`config.mk`:
```
export PLATFORM = asap7
export DESIGN_NAME = instruction_fetch_flat
export DESIGN_NICKNAME = d
export VERILOG_FILES = /design/src/rtl/instruction_fetch_if.sv /design/src/rtl/instruction_fetch.sv /design/src/flat_wrapper.sv
export SDC_FILE = /design/constraint.sdc
export NUM_CORES = 1
export LEC_CHECK = 0
export BUFFER_PORTS_ARGS = -buffer_cell BUFx2_ASAP7_75t_R
export CORE_AREA = 1 1 15 15.2
export CORNER = TC
export CTS_CLUSTER_SIZE = 28
export DETAILED_ROUTE_END_ITERATION = 8
export DIE_AREA = 0 0 16 16.2
export PLACE_DENSITY = 0.91
export SLEW_MARGIN = 20
export SYNTH_ARGS = -nofsm -noshare
export SYNTH_HDL_FRONTEND = slang
export SYNTH_SLANG_ARGS = --single-unit
```
`constraint.sdc`:
```
# times in ps, capacitances in fF
create_clock -name clk -period 887 [get_ports clk]
set_input_delay 133.05 -clock clk [delete_from_list [all_inputs] [get_ports clk]]
set_output_delay 133.05 -clock clk [all_outputs]
set_load 1 [all_outputs]
```
`src/rtl/instruction_fetch_if.sv`:
```
// instruction_fetch_if: memory request/response, branch redirect and decode handshake of the fetch stage
interface instruction_fetch_if;
  logic        redirect;
  logic [31:0] pc_target;
  logic        imem_req;
  logic [31:0] imem_addr;
  logic        imem_ack;
  logic [31:0] imem_rdata;
  logic [31:0] instr;
  logic [31:0] instr_pc;
  logic [31:0] pc_plus4;
  logic        instr_valid;
  logic        instr_ready;
  modport master (
    input  redirect, pc_target, imem_ack, imem_rdata, instr_ready,
    output imem_req, imem_addr, instr, instr_pc, pc_plus4, instr_valid
  );
  modport slave (
    output redirect, pc_target, imem_ack, imem_rdata, instr_ready,
    input  imem_req, imem_addr, instr, instr_pc, pc_plus4, instr_valid
  );
endinterface

```
`src/rtl/instruction_fetch.sv`:
```
// instruction_fetch: one-outstanding-request fetch stage holding a single instruction for decode
module instruction_fetch #(
  parameter logic [31:0] RESET_PC = 32'h0000_0000
) (
  input  logic                       clk,
  input  logic                       rst_n,
  instruction_fetch_if.master        bus,
  output logic                       misalign_err,
  output logic [31:0]                fetch_count
);
  localparam logic [1:0] BOOT = 2'd0;
  localparam logic [1:0] REQ  = 2'd1;
  localparam logic [1:0] HOLD = 2'd2;
  logic [1:0]  state, state_nx;
  logic [31:0] pc, instr_q, instr_pc_q, pc_plus4_q;
  logic        req_q, valid_q, hs, redir, capture;
  assign hs      = valid_q & bus.instr_ready;
  assign redir   = bus.redirect & (state != BOOT);
  assign capture = (state == REQ) & bus.imem_ack & ~redir;
  assign bus.imem_req    = req_q;
  assign bus.imem_addr   = pc;
  assign bus.instr       = instr_q;
  assign bus.instr_pc    = instr_pc_q;
  assign bus.pc_plus4    = pc_plus4_q;
  assign bus.instr_valid = valid_q;
  // redirect outranks everything outside BOOT; HOLD leaves only on a handshake
  always_comb
    state_nx = (state == BOOT || redir) ? REQ :
               (state == REQ)           ? (bus.imem_ack ? HOLD : REQ) :
               (state == HOLD && !hs)   ? HOLD : REQ;
  // registered state, PC, held instruction and status; request/valid registered from next state
  always_ff @(posedge clk or negedge rst_n)
    if (!rst_n) begin
      state        <= BOOT;
      pc           <= {RESET_PC[31:2], 2'b00};
      instr_q      <= '0;
      instr_pc_q   <= '0;
      pc_plus4_q   <= 32'd4;
      req_q        <= 1'b0;
      valid_q      <= 1'b0;
      misalign_err <= 1'b0;
      fetch_count  <= '0;
    end else begin
      state   <= state_nx;
      req_q   <= state_nx == REQ;
      valid_q <= state_nx == HOLD;
      if (redir) pc <= {bus.pc_target[31:2], 2'b00};
      else if (capture) pc <= pc + 32'd4;
      if (capture) begin
        instr_q    <= bus.imem_rdata;
        instr_pc_q <= pc;
        pc_plus4_q <= pc + 32'd4;
      end
      if (redir && bus.pc_target[1:0] != 2'b00) misalign_err <= 1'b1;
      if (hs) fetch_count <= fetch_count + 32'd1;
    end
endmodule
```
`src/flat_wrapper.sv`:
```
// flat-port wrapper written by rule: the top's interface ports become plain ports
module instruction_fetch_flat 
#(
  parameter logic [31:0] RESET_PC = 32'h0000_0000
)
  (clk, rst_n, misalign_err, fetch_count, bus_redirect, bus_pc_target, bus_imem_ack, bus_imem_rdata, bus_instr_ready, bus_imem_req, bus_imem_addr, bus_instr, bus_instr_pc, bus_pc_plus4, bus_instr_valid);
  instruction_fetch_if bus_i ();
  input  logic clk;
  input  logic rst_n;
  output logic misalign_err;
  output logic [31:0] fetch_count;
  input wire logic [$bits(bus_i.redirect)-1:0] bus_redirect;
  input wire logic [$bits(bus_i.pc_target)-1:0] bus_pc_target;
  input wire logic [$bits(bus_i.imem_ack)-1:0] bus_imem_ack;
  input wire logic [$bits(bus_i.imem_rdata)-1:0] bus_imem_rdata;
  input wire logic [$bits(bus_i.instr_ready)-1:0] bus_instr_ready;
  output wire logic [$bits(bus_i.imem_req)-1:0] bus_imem_req;
  output wire logic [$bits(bus_i.imem_addr)-1:0] bus_imem_addr;
  output wire logic [$bits(bus_i.instr)-1:0] bus_instr;
  output wire logic [$bits(bus_i.instr_pc)-1:0] bus_instr_pc;
  output wire logic [$bits(bus_i.pc_plus4)-1:0] bus_pc_plus4;
  output wire logic [$bits(bus_i.instr_valid)-1:0] bus_instr_valid;
  assign bus_i.redirect = bus_redirect;
  assign bus_i.pc_target = bus_pc_target;
  assign bus_i.imem_ack = bus_imem_ack;
  assign bus_i.imem_rdata = bus_imem_rdata;
  assign bus_i.instr_ready = bus_instr_ready;
  assign bus_imem_req = bus_i.imem_req;
  assign bus_imem_addr = bus_i.imem_addr;
  assign bus_instr = bus_i.instr;
  assign bus_instr_pc = bus_i.instr_pc;
  assign bus_pc_plus4 = bus_i.pc_plus4;
  assign bus_instr_valid = bus_i.instr_valid;
  instruction_fetch #(.RESET_PC(RESET_PC)) u_core (.clk(clk), .rst_n(rst_n), .bus(bus_i), .misalign_err(misalign_err), .fetch_count(fetch_count));
endmodule
```
# Yosys cells after proc, flatten, opt, wreduce, memory -nomap -nowiden
# Cells that the tools add are included.
# word_totals
wordCells,34
ff_bits,165
out_inout_bits,163
# classes
n_addsub,2
n_eq_ne,4
bitwise_logic,5
mux,6
n_reduce_logical,8
# op_table
operator,count
2-to-1 mux 32 bit,2
adder 32 x 1 -> 32 bit (second input constant),1
adder 32 x 3 -> 32 bit (second input constant),1
2-to-1 mux 2 bit,4
nonzero test 2 bit,3
AND 1 bit,4
equality test 2 x 1 -> 1 bit (second input constant),2
equality test 2 bit (second input constant),2
logical AND 1 bit,2
logical NOT 2 bit,1
logical NOT 1 bit,1
logical OR 1 bit,1
inverter 1 bit,1

# Logic depth before layout (Yosys ltp)
# Gate-level depths: netlist (run 1).
# depth
ltp_word,7
depth_mapped,7
mapped_depth_nobuf,5

# Worst setup path after synthesis (run 1)
# No wires, ideal clock.
# synth_path
kind,input port to flip-flop
start,input bus_instr_ready
end,register u_core.fetch_count[17]
path_slack_ps,515.6
setup_time_ps,18.8
t_arrival_ps,352.6
t_required_ps,868.2
stages,6
n_path_buf,1
cell_sequence,INVx1 -> OR5x1 -> OR4x1 -> BUFx2 -> OR4x1 -> XNOR2x2
# synth_between
elab_chain_cells,1
# synth_rtl
item,line_no,source
start: declaration,flat_wrapper.sv:16,input wire logic [$bits(bus_i.instr_ready)-1:0] bus_instr_ready;
AND 1 bit,instruction_fetch.sv:17,assign hs = valid_q & bus.instr_ready;
end signal: assignment,instruction_fetch.sv:55,if (hs) fetch_count <= fetch_count + 32'd1;
end: declaration,instruction_fetch.sv:9,output logic [31:0] fetch_count
# No other way between the ends.
# A chain may end at the register's enable or synchronous reset.

# Worst setup path in the final report (run 1)
# layout_path
start,input bus_redirect
end,register u_core.pc[3] (netlist: u_core.bus.imem_addr[3])
# layout_between
elab_chain_cells,4
# layout_rtl
item,line_no,source
start: declaration,flat_wrapper.sv:12,input wire logic [$bits(bus_i.redirect)-1:0] bus_redirect;
AND 1 bit (*),instruction_fetch.sv:18,assign redir = bus.redirect & (state != BOOT);
inverter 1 bit,instruction_fetch.sv:19,assign capture = (state == REQ) & bus.imem_ack & ~redir;
AND 1 bit,instruction_fetch.sv:19,
nonzero test 2 bit (no source line),n/a,
end signal: assignment,instruction_fetch.sv:35,"pc <= {RESET_PC[31:2], 2'b00};"
end signal: assignment,instruction_fetch.sv:47,"if (redir) pc <= {bus.pc_target[31:2], 2'b00};"
end signal: assignment,instruction_fetch.sv:48,else if (capture) pc <= pc + 32'd4;
end: declaration,instruction_fetch.sv:15,"logic [31:0] pc, instr_q, instr_pc_q, pc_plus4_q;"
# Every way passes the cells marked *; elsewhere a longest branch is shown, timed or not.

==> flow_summary.yaml, run 1 <==
outcome:
  status: "finished clean"
timing:
  finalMaxSlewViolations: 0
  max_freq_mhz: 2710
  setup_viol: 0
  min_period_ps: 369
  report.final.hold_viol_count: 0
  finalSetupTns_ps: 0
  clock_skew_ps: 5.41
  period_share_pct: 41.6
  tightest_slew_ps: 219
  relSlewSlack_pct: 31.6
  rsz0062_at_grt: "no"
  fin_ws_ps: 518
placed_design:
  portBuffers: 225
  gp_congestion: 0.568
  dp.cells: 1214
  dpl_worst_slack_ps: 450
  hpwlAfterDp_um: 1810
synth:
  synth_most_common_cell: "INVx1"
  synth_top_area_cell: "DFFASRHQNx1"
  synthesis.area_um2: 112
  synthTopCellsByArea: "DFFASRHQNx1 53%, INVx1 6.5%, AO21x1 6.1%"
  yosysWarningCount: 1
  yosys-top-cells-count: "165 x INVx1, 157 x DFFASRHQNx1, 78 x AO21x1"
  synth_cell_types: 30
  avgSynthCellArea_um2: 0.145
  synth_top_area_share_pct: 53.3
  syn_inst: 769
  ys_seq_area_share_pct: 53.3
  ys_async_sr_fraction_pct: 100
  synth_ff_type: "DFFASRHQNx1"
  synth_seq_cells: 157
clocking:
  post_cts_resize_count: 0
  hold_buffers: 0
  cts_buffers: 17
  cts_setup_buffers: 0
  cts_tree: "built"
  cts_buffer_depth: 2
  clk_latency_ps: 84
  cts_sinks: 157
  clockRootBuffer: "BUFx4"
  htree_levels: 4
  clk_pin_slew_ps: 15
drt:
  wl_m2_um: 816
  wl_per_cell_um: 2.00
  vias_per_cell: 6.62
  ant_nets: 0
  dr_wl_m3_um: 1150
  drt_first_iter_violations: 258
  drt_wl_total_um: 2480
  drc: 0
  vias: 8230
  first_pass_iters: 4
  wl_m4_um: 368
power:
  power_leakage_nw: 90.7
  ir_drop_uv: 1760
  power_w: 0.000609
  power_density_mw_per_mm2: 4360
setup_path:
  r2r-start: "u_core.bus.imem_addr[11]$_DFFE_PN0P_"
  reg2reg_depth: 5
  worst_ep_required_time_ps: 945
  cp-start-kind: "input pin"
  worst_ep_arrival_time_ps: 427
  crit_chain: "BUFx2, INVx1, AND4x1, BUFx6f, AND2x2, OA21x2, AO221x1"
  crit_cells: 7
  cp-end-kind: "register"
  max_stage_delay_ps: 79
  crit_family: "buffers and inverters"
  slowest_stage: "BUFx6f"
  cp-endpoint: "u_core.bus.imem_addr[3]$_DFFE_PN0P_"
  rrSetupSlack_ps: 522
  critPathLaunch: "bus_redirect"
  path_class: "input pin to register"
  timing.rr.end: "u_core.bus.imem_addr[23]$_DFFE_PN0P_"
  cp_num_buf_inv: 3
  cp_max_fo: 140
cells_and_area:
  seq_area_um2: 59.5
  multi_input_area_um2: 41.2
  nFillCells: 939
  antennaDiodeCount: 0
  syn_to_final_growth_pct: 25.2
  fin_nets: 1198
  final_cells: 1243
  utilization_pct: 71.5
  drive_gt1_share_pct: 35.7
floorplanning:
  fp.dieW_um: 16
  ios: 232
  placementRows: 52
  dieArea_um2: 259
  die_y_um: 16.2
  start_util_pct: 57.1
  core_area_um2: 196
grt:
  gr-total-overflow: 0
  grt_pass1_wl_um: 3920
  grt_max_degree: 141
  grt.total_usage_pct: 11.8
  first_global_vias: 7721
job:
  maxCapViolations: 0
min_path:
  hp-class: "register to register"
[where the power goes]
part           internal, W  switching (W)  leakage [nW]
clock             0.000104      0.0000754          6.91
combinational    0.0000895      0.0000842          56.4
sequential        0.000228      0.0000275          27.4
total             0.000422       0.000187          90.7
[sequential cells by signal (all words and copies together), names as in the netlist]
register and flops:
u_core.bus.imem_addr 30, u_core.bus.instr 32, u_core.bus.instr_pc 30, u_core.bus.pc_plus4 30
u_core.fetch_count 32, u_core.misalign_err 1, u_core.state 2
[per-layer routing]
layer | vias up | global-route usage [%] | part of all wire [%]
M7 | - | 0 | 0
M6 | 0 | 0 | 0
M5 | 0 | 4.32 | 5.9
M4 | 138 | 5.05 | 15
M3 | 694 | 22.1 | 46
M2 | 4369 | 27.0 | 33
M1 | 3029 | - | -
[cells by family after synthesis]
| group | synth area share [%] |
|---|---|
| buffers and inverters | 9.68 |
| and+or+nand+nor | 15.8 |
| AOI/OAI and AO/OA | 15.9 |
| DFF | 53.3 |
| xor gates and xnor gates | 5.33 |
| other | 0.0784 |
[per-stage QoR]
step / instance area [um2] / hold slack [ps]
5_1_grt: 140 / 58.7
3_3_place_gp: 135 / 56.4
4_1_cts: 140 / 56.4
6_report: 140 / 56.1
2_1_floorplan: 119 / 54.8
3_5_place_dp: 135 / 56.7
[layout make-up]
cell class              instances  area share [%]
tie cells                     163            5.10
multi-input cells             397            29.5
inverters                     165            5.16
clock buffers                  24            3.18
well taps                     104            2.17
clock inverters                 5           0.271
flip-flops and latches        157            42.6
repair buffers                228            12.0
[how the worst min path moves through the flow]
stage | start | endpoint | slack (ps) | depth (start not counted)
4_1_cts | u_core.bus.pc_plus4[15]$_DFFE_PN0P_ | u_core.bus.pc_plus4[15]$_DFFE_PN0P_ | 56 | 1
2_1_floorplan | u_core.bus.pc_plus4[15]$_DFFE_PN0P_ | u_core.bus.pc_plus4[15]$_DFFE_PN0P_ | 55 | 1
3_5_place_dp | u_core.bus.pc_plus4[15]$_DFFE_PN0P_ | u_core.bus.pc_plus4[15]$_DFFE_PN0P_ | 57 | 1
3_3_place_gp | u_core.bus.pc_plus4[15]$_DFFE_PN0P_ | u_core.bus.pc_plus4[15]$_DFFE_PN0P_ | 56 | 1
6_report | u_core.bus.pc_plus4[15]$_DFFE_PN0P_ | u_core.bus.pc_plus4[15]$_DFFE_PN0P_ | 56 | 1
5_1_grt | u_core.bus.pc_plus4[15]$_DFFE_PN0P_ | u_core.bus.pc_plus4[15]$_DFFE_PN0P_ | 59 | 1
[cells in the final DEF, fill, tap and decap left out]
cell,instances
INVx4,1
OR5x1,9
BUFx4,2
AOI22x1,1
AO32x1,12
INVx3,4
BUFx3,1
XNOR2x2,36
AO21x1,78
OR2x2,13
AOI211x1,1
OR3x1,34
INVx1,165
BUFx2,226
AO221x1,10
AND4x1,1
OAI21x1,14
XNOR2x1,1
NOR3x1,1
BUFx6f,2
DFFASRHQNx1,157
BUFx8,3
AO222x2,8
BUFx10,18
OA21x2,35
NAND2x1,38
OA211x2,2
TIELOx1,6
OR4x1,30
AO22x1,3
AND2x2,56
AOI21x1,4
NOR2x1,4
AND3x1,6
TIEHIx1,157
Note: power is estimated with default switching activity, not from simulation.
==> inputs of run 2 (changes only) <==
--- a/config.mk
+++ b/config.mk
@@ -6,12 +6,12 @@
 export NUM_CORES = 1
 export LEC_CHECK = 0
 export BUFFER_PORTS_ARGS = -buffer_cell BUFx2_ASAP7_75t_R
-export CORE_AREA = 1 1 15 15.2
+export CORE_AREA = 1 1 15.5 15.7
 export CORNER = TC
 export CTS_CLUSTER_SIZE = 28
 export DETAILED_ROUTE_END_ITERATION = 8
-export DIE_AREA = 0 0 16 16.2
-export PLACE_DENSITY = 0.91
+export DIE_AREA = 0 0 16.5 16.7
+export PLACE_DENSITY = 0.86
 export SLEW_MARGIN = 20
 export SYNTH_ARGS = -nofsm -noshare
 export SYNTH_HDL_FRONTEND = slang
==> constraint.sdc (replaced) <==
# times in ps, capacitances in fF
create_clock -name clk -period 344 [get_ports clk]
set_input_delay 51.6 -clock clk [delete_from_list [all_inputs] [get_ports clk]]
set_output_delay 51.6 -clock clk [all_outputs]
set_load 1 [all_outputs]
==> flow_summary.yaml, run 2 (same netlist as run 1, synthesis figures left out) <==
drt:
  wl_per_cell_um: 2.04
  vias_per_cell: 6.67
  wl_m2_um: 844
  drt_first_iter_violations: 177
  wl_m4_um: 415
  drt_wl_total_um: 2690
  drc: 0
  first_pass_iters: 4
  ant_nets: 0
  dr_wl_m3_um: 1310
  vias: 8787
placed_design:
  dpl_worst_slack_ps: 30.4
  gp_congestion: 0.576
  portBuffers: 225
  hpwlAfterDp_um: 2010
floorplanning:
  placementRows: 54
  ios: 232
  core_area_um2: 211
  fp.dieW_um: 16.5
  die_y_um: 16.7
  start_util_pct: 52.9
  dieArea_um2: 276
cells_and_area:
  utilization_pct: 69.4
  nFillCells: 1055
  drive_gt1_share_pct: 39.5
  syn_to_final_growth_pct: 31.3
  fin_nets: 1265
  final_cell_mix: "255 x BUFx2, 165 x INVx1, 157 x DFFASRHQNx1, 157 x TIEHIx1, 78 x AO21x1"
  antennaDiodeCount: 0
  final_common_cell: "BUFx2"
timing:
  report.final.hold_viol_count: 0
  tightest_slew_ps: 150
  finalSetupTns_ps: 0
  finalMaxSlewViolations: 0
  rsz0062_at_grt: "no"
  period_share_pct: 94.3
  fin_ws_ps: 19.7
  clock_skew_ps: 5.46
  max_freq_mhz: 3080
  relSlewSlack_pct: 53.3
  setup_viol: 0
  min_period_ps: 324
outcome:
  status: "finished clean"
grt:
  gr-total-overflow: 0
  grt.total_usage_pct: 11.7
  grt_pass1_wl_um: 4110
  grt_max_degree: 57
  first_global_vias: 8082
setup_path:
  cp-end-kind: "register"
  path_class: "register to register"
  cp-start-kind: "register"
  worst_ep_arrival_time_ps: 399
  worst_ep_required_time_ps: 419
  cp_max_fo: 12
min_path:
  hp-class: "input pin to asynchronous set/reset pin"
clocking:
  htree_levels: 4
  cts_tree: "built"
  cts_sinks: 157
  clk_pin_slew_ps: 17
  clockRootBuffer: "BUFx4"
  cts_setup_buffers: 0
  cts_buffer_depth: 2
  cts_buffers: 17
  clk_latency_ps: 84
power:
  ir_drop_uv: 4090
  p_int_w: 0.00109
  switching_power_w: 0.000528
  power.share.combinational_pct: 30.2
  clkPwrFrac_pct: 29.8
  power_leakage_nw: 98.7
  pwr-share-seq_pct: 40.0
  p_sw_share_pct: 32.7
  power_density_mw_per_mm2: 11000
job:
  maxCapViolations: 0
==> run 2: changes by cell type in the layout (fill, tap and decap cells not counted) <==
cell	change
INVx6	+2
BUFx2	+29
BUFx8	-3
BUFx6f	+2
INVx5	+3
INVx3	-4
INVx4	+3
BUFx3	+33
BUFx10	+2
CKINVDCx5p33	+3
==> run 2: metrics by stage <==
step           cells  hold slack (ps)  area (um2)  power, W
5_1_grt         1317           0.0597         147   0.00167
3_5_place_dp    1255             57.3         139   0.00114
3_3_place_gp    1255             56.8         139   0.00113
4_1_cts         1308             1.18         146   0.00162
6_report        1317             1.43         147   0.00162
2_1_floorplan    930             24.9         119  0.000945
==> run 2: path summary, 6_finish.rpt <==
check / from / end / cells past startpoint / slack [ps]
max: u_core.bus.imem_addr[5]$_DFFE_PN0P_ / u_core.bus.imem_addr[23]$_DFFE_PN0P_ / 5 / 20
min: rst_n / u_core.bus.instr_pc[19]$_DFFE_PN0P_ / 2 / 1
max reg2reg: u_core.bus.imem_addr[5]$_DFFE_PN0P_ / u_core.bus.imem_addr[23]$_DFFE_PN0P_ / 5 / 20
min reg2reg: u_core.bus.pc_plus4[15]$_DFFE_PN0P_ / u_core.bus.pc_plus4[15]$_DFFE_PN0P_ / 1 / 57
max in group asynchronous: rst_n / u_core.bus.instr_pc[30]$_DFFE_PN0P_ / 3 / 229
min in group clk: bus_imem_rdata[7] / u_core.bus.instr[7]$_DFFE_PN0P_ / 3 / 3
==> run 2: power groups by stage <==
stage / Combinational (W) / Clock, W / Sequential, W
final: 0.000489 / 0.000483 / 0.000646
after global routing: 0.000513 / 0.000501 / 0.000652
after CTS: 0.000488 / 0.000486 / 0.000647
after detailed placement: 0.000481 / 0 / 0.000657
after global placement: 0.000476 / 0 / 0.000654
after floorplan: 0.000295 / 0 / 0.000650
==> run 2: layer usage <==
layer	track usage (%)	share of wire, %
M7	0	0
M6	0	0
M5	3.70	4.4
M4	4.42	15
M3	23.3	49
M2	26.2	31
==> run 2: area by class of cell <==
type | instances | area [um2] | share of cell area, %
flip-flops and latches | 157 | 59.5 | 40.6
multi-input cells | 397 | 41.2 | 28.1
repair buffers | 295 | 22.6 | 15.4
inverters | 165 | 7.22 | 4.93
tie cells | 163 | 7.13 | 4.87
clock buffers | 20 | 3.85 | 2.63
well taps | 108 | 3.15 | 2.15
clock inverters | 12 | 1.85 | 1.26
==> run 2: what timing repair did <==
action                                  in CTS  in global routing
resized for setup                            0                  0
endpoints found under the hold margin       64                  9
hold buffers                                21                  9
endpoints found under the setup margin       0                  0
==> run 2: worst max-delay path, cell delays in order, from the launching register on <==
cell	delay, ps
DFFASRHQNx1	65
OR5x1	55
OR3x1	64
OR4x1	55
OA211x2	42
AO221x1	32
==> inputs of run 3 (changes only) <==
--- a/config.mk
+++ b/config.mk
@@ -6,12 +6,12 @@
 export NUM_CORES = 1
 export LEC_CHECK = 0
 export BUFFER_PORTS_ARGS = -buffer_cell BUFx2_ASAP7_75t_R
-export CORE_AREA = 1 1 15.5 15.7
+export CORE_AREA = 1 1 16.2 16.4
 export CORNER = TC
 export CTS_CLUSTER_SIZE = 28
 export DETAILED_ROUTE_END_ITERATION = 8
-export DIE_AREA = 0 0 16.5 16.7
-export PLACE_DENSITY = 0.86
+export DIE_AREA = 0 0 17.2 17.4
+export PLACE_DENSITY = 0.83
 export SLEW_MARGIN = 20
 export SYNTH_ARGS = -nofsm -noshare
 export SYNTH_HDL_FRONTEND = slang
==> constraint.sdc (replaced) <==
# times in ps, capacitances in fF
create_clock -name clk -period 270 [get_ports clk]
set_input_delay 40.5 -clock clk [delete_from_list [all_inputs] [get_ports clk]]
set_output_delay 40.5 -clock clk [all_outputs]
set_load 1 [all_outputs]
==> flow_summary.yaml, run 3 (same netlist as run 1, synthesis figures left out) <==
outcome:
  status: "finished with violations"
  violations: "setup timing"
timing:
  finalMaxSlewViolations: 0
  clock_skew_ps: 5.86
  hold_slack_ps: 3.84
  tightest_slew_ps: 113
  fin_ws_ps: -38.4
  max_freq_mhz: 3240
  setup_viol: 60
  report.final.hold_viol_count: 0
  relSlewSlack_pct: 64.6
  period_share_pct: 114
  rsz0062_at_grt: "yes"
  min_period_ps: 308
placed_design:
  dpl_worst_slack_ps: -41.5
  gp_congestion: 0.565
  hpwlAfterDp_um: 2110
  portBuffers: 225
  dp.cells: 1306
cells_and_area:
  final_common_cell: "BUFx2"
  syn_to_final_growth_pct: 41.9
  antennaDiodeCount: 0
  drive_gt1_share_pct: 46.1
  final_cells: 1450
  fin_nets: 1395
  final_cell_mix: "307 x BUFx2, 157 x INVx1, 157 x DFFASRHQNx1, 157 x TIEHIx1, 88 x BUFx3"
clocking:
  clk_latency_ps: 85
  cts_tree: "built"
  cts_sinks: 157
  clockRootBuffer: "BUFx4"
  cts_buffers: 17
  clk_pin_slew_ps: 17
  cts_buffer_depth: 2
  htree_levels: 4
drt:
  drt_wl_total_um: 2920
  drt_first_iter_violations: 281
  vias: 9443
  ant_nets: 0
  vias_per_cell: 6.51
  drc: 0
  first_pass_iters: 4
  wl_per_cell_um: 2.01
grt:
  grt_pass1_wl_um: 4480
  grt_max_degree: 45
  gr-total-overflow: 0
  first_global_vias: 8656
  grt.total_usage_pct: 11.7
floorplanning:
  fp.dieW_um: 17.2
  placementRows: 56
  start_util_pct: 48.7
  dieArea_um2: 299
  ios: 232
  core_area_um2: 229
  die_y_um: 17.4
min_path:
  hp-class: "input pin to asynchronous set/reset pin"
power:
  power_leakage_nw: 117
  ir_drop_uv: 4770
  power_density_mw_per_mm2: 13400
  power_w: 0.00213
setup_path:
  rrSetupSlack_ps: -38
  worst_ep_required_time_ps: 346
  cp-endpoint: "u_core.bus.imem_addr[23]$_DFFE_PN0P_"
  slowest_stage: "OR5x2"
  cp-start-kind: "register"
  max_stage_delay_ps: 67
  critPathLaunch: "u_core.bus.imem_addr[14]$_DFFE_PN0P_"
  worst_ep_arrival_time_ps: 384
  path_class: "register to register"
  reg2reg_depth: 5
  timing.rr.end: "u_core.bus.imem_addr[23]$_DFFE_PN0P_"
  crit_chain: "OR5x1, OR5x2, OR4x1, OA211x2, AO221x1"
  cp_max_fo: 7
  cp-end-kind: "register"
  r2r-start: "u_core.bus.imem_addr[14]$_DFFE_PN0P_"
job:
  maxCapViolations: 0
-- run 3: cell count changes in the layout (fill, tap and decap cells not counted), moves of 3 or more --
| cell | before | now |
|---|---|---|
| BUFx3 | 34 | 88 |
| BUFx2 | 255 | 307 |
| BUFx6f | 4 | 27 |
| INVx1 | 165 | 157 |
| INVx2 | 0 | 7 |
| INVx3 | 0 | 3 |
-- run 3: layout make-up --
| cell class | count | area, um2 |
|---|---|---|
| Fill cell | 1072 | 71.0 |
| Sequential cell | 157 | 59.5 |
| Multi-Input combinational cell | 397 | 41.6 |
| Timing Repair Buffer | 425 | 34.4 |
| Inverter | 165 | 7.36 |
| Tie cell | 163 | 7.13 |
| Clock buffer | 20 | 3.92 |
| Tap cell | 112 | 3.27 |
| Clock inverter | 11 | 1.22 |
-- run 3: layer usage --
layer	track usage (%)	vias to the layer above	wire length [um]
M3	22.9	831	1410
M6	0	0	0
M7	0	-	0
M1	-	3425	-
M2	26.6	5040	935
M5	3.64	4	127
M4	4.43	143	439
-- run 3: worst max-delay path: cells and delay by family, from the launching register on --
kind,cells,cell delay [ps]
DFF,1,62
AOI/OAI and AO/OA,2,70
and+or+nand+nor,3,168
-- run 3: what timing repair did --
action                                  4_1_cts  5_1_grt
pin swaps                                    33       28
hold buffers                                 80        5
resized for setup                             6       27
setup buffers                                12       17
gates cloned                                  1        0
endpoints found under the hold margin        87        5
endpoints found under the setup margin       59       76
-- run 3: report_power, final --
group          internal [W]  switching, W  leakage, nW
clock network      0.000320      0.000281         7.03
registers          0.000749     0.0000588         27.4
logic              0.000377      0.000342         82.9
total               0.00145      0.000682          117
-- run 3: worst min path at each step --
stage,startpoint,endpoint,slack (ps)
3_5_place_dp,rst_n,u_core.fetch_count[7]$_DFFE_PN0P_,53
4_1_cts,bus_pc_target[19],u_core.bus.imem_addr[19]$_DFFE_PN0P_,0.7
2_1_floorplan,rst_n,u_core.bus.pc_plus4[2]$_DFFE_PN1P_,14
6_report,rst_n,u_core.bus.imem_addr[17]$_DFFE_PN0P_,4
3_3_place_gp,rst_n,u_core.fetch_count[7]$_DFFE_PN0P_,54
5_1_grt,bus_pc_target[31],u_core.bus.imem_addr[31]$_DFFE_PN0P_,0.1
-- run 3: per-stage QoR --
step	area [um2]	utilization, %	setup TNS, ps
global route	158	69.1	-1541
detailed placement	144	62.6	-973
global placement	144	62.6	-822
CTS	156	67.9	-1160
finish	158	69.1	-1263
floorplan	119	-	-1537
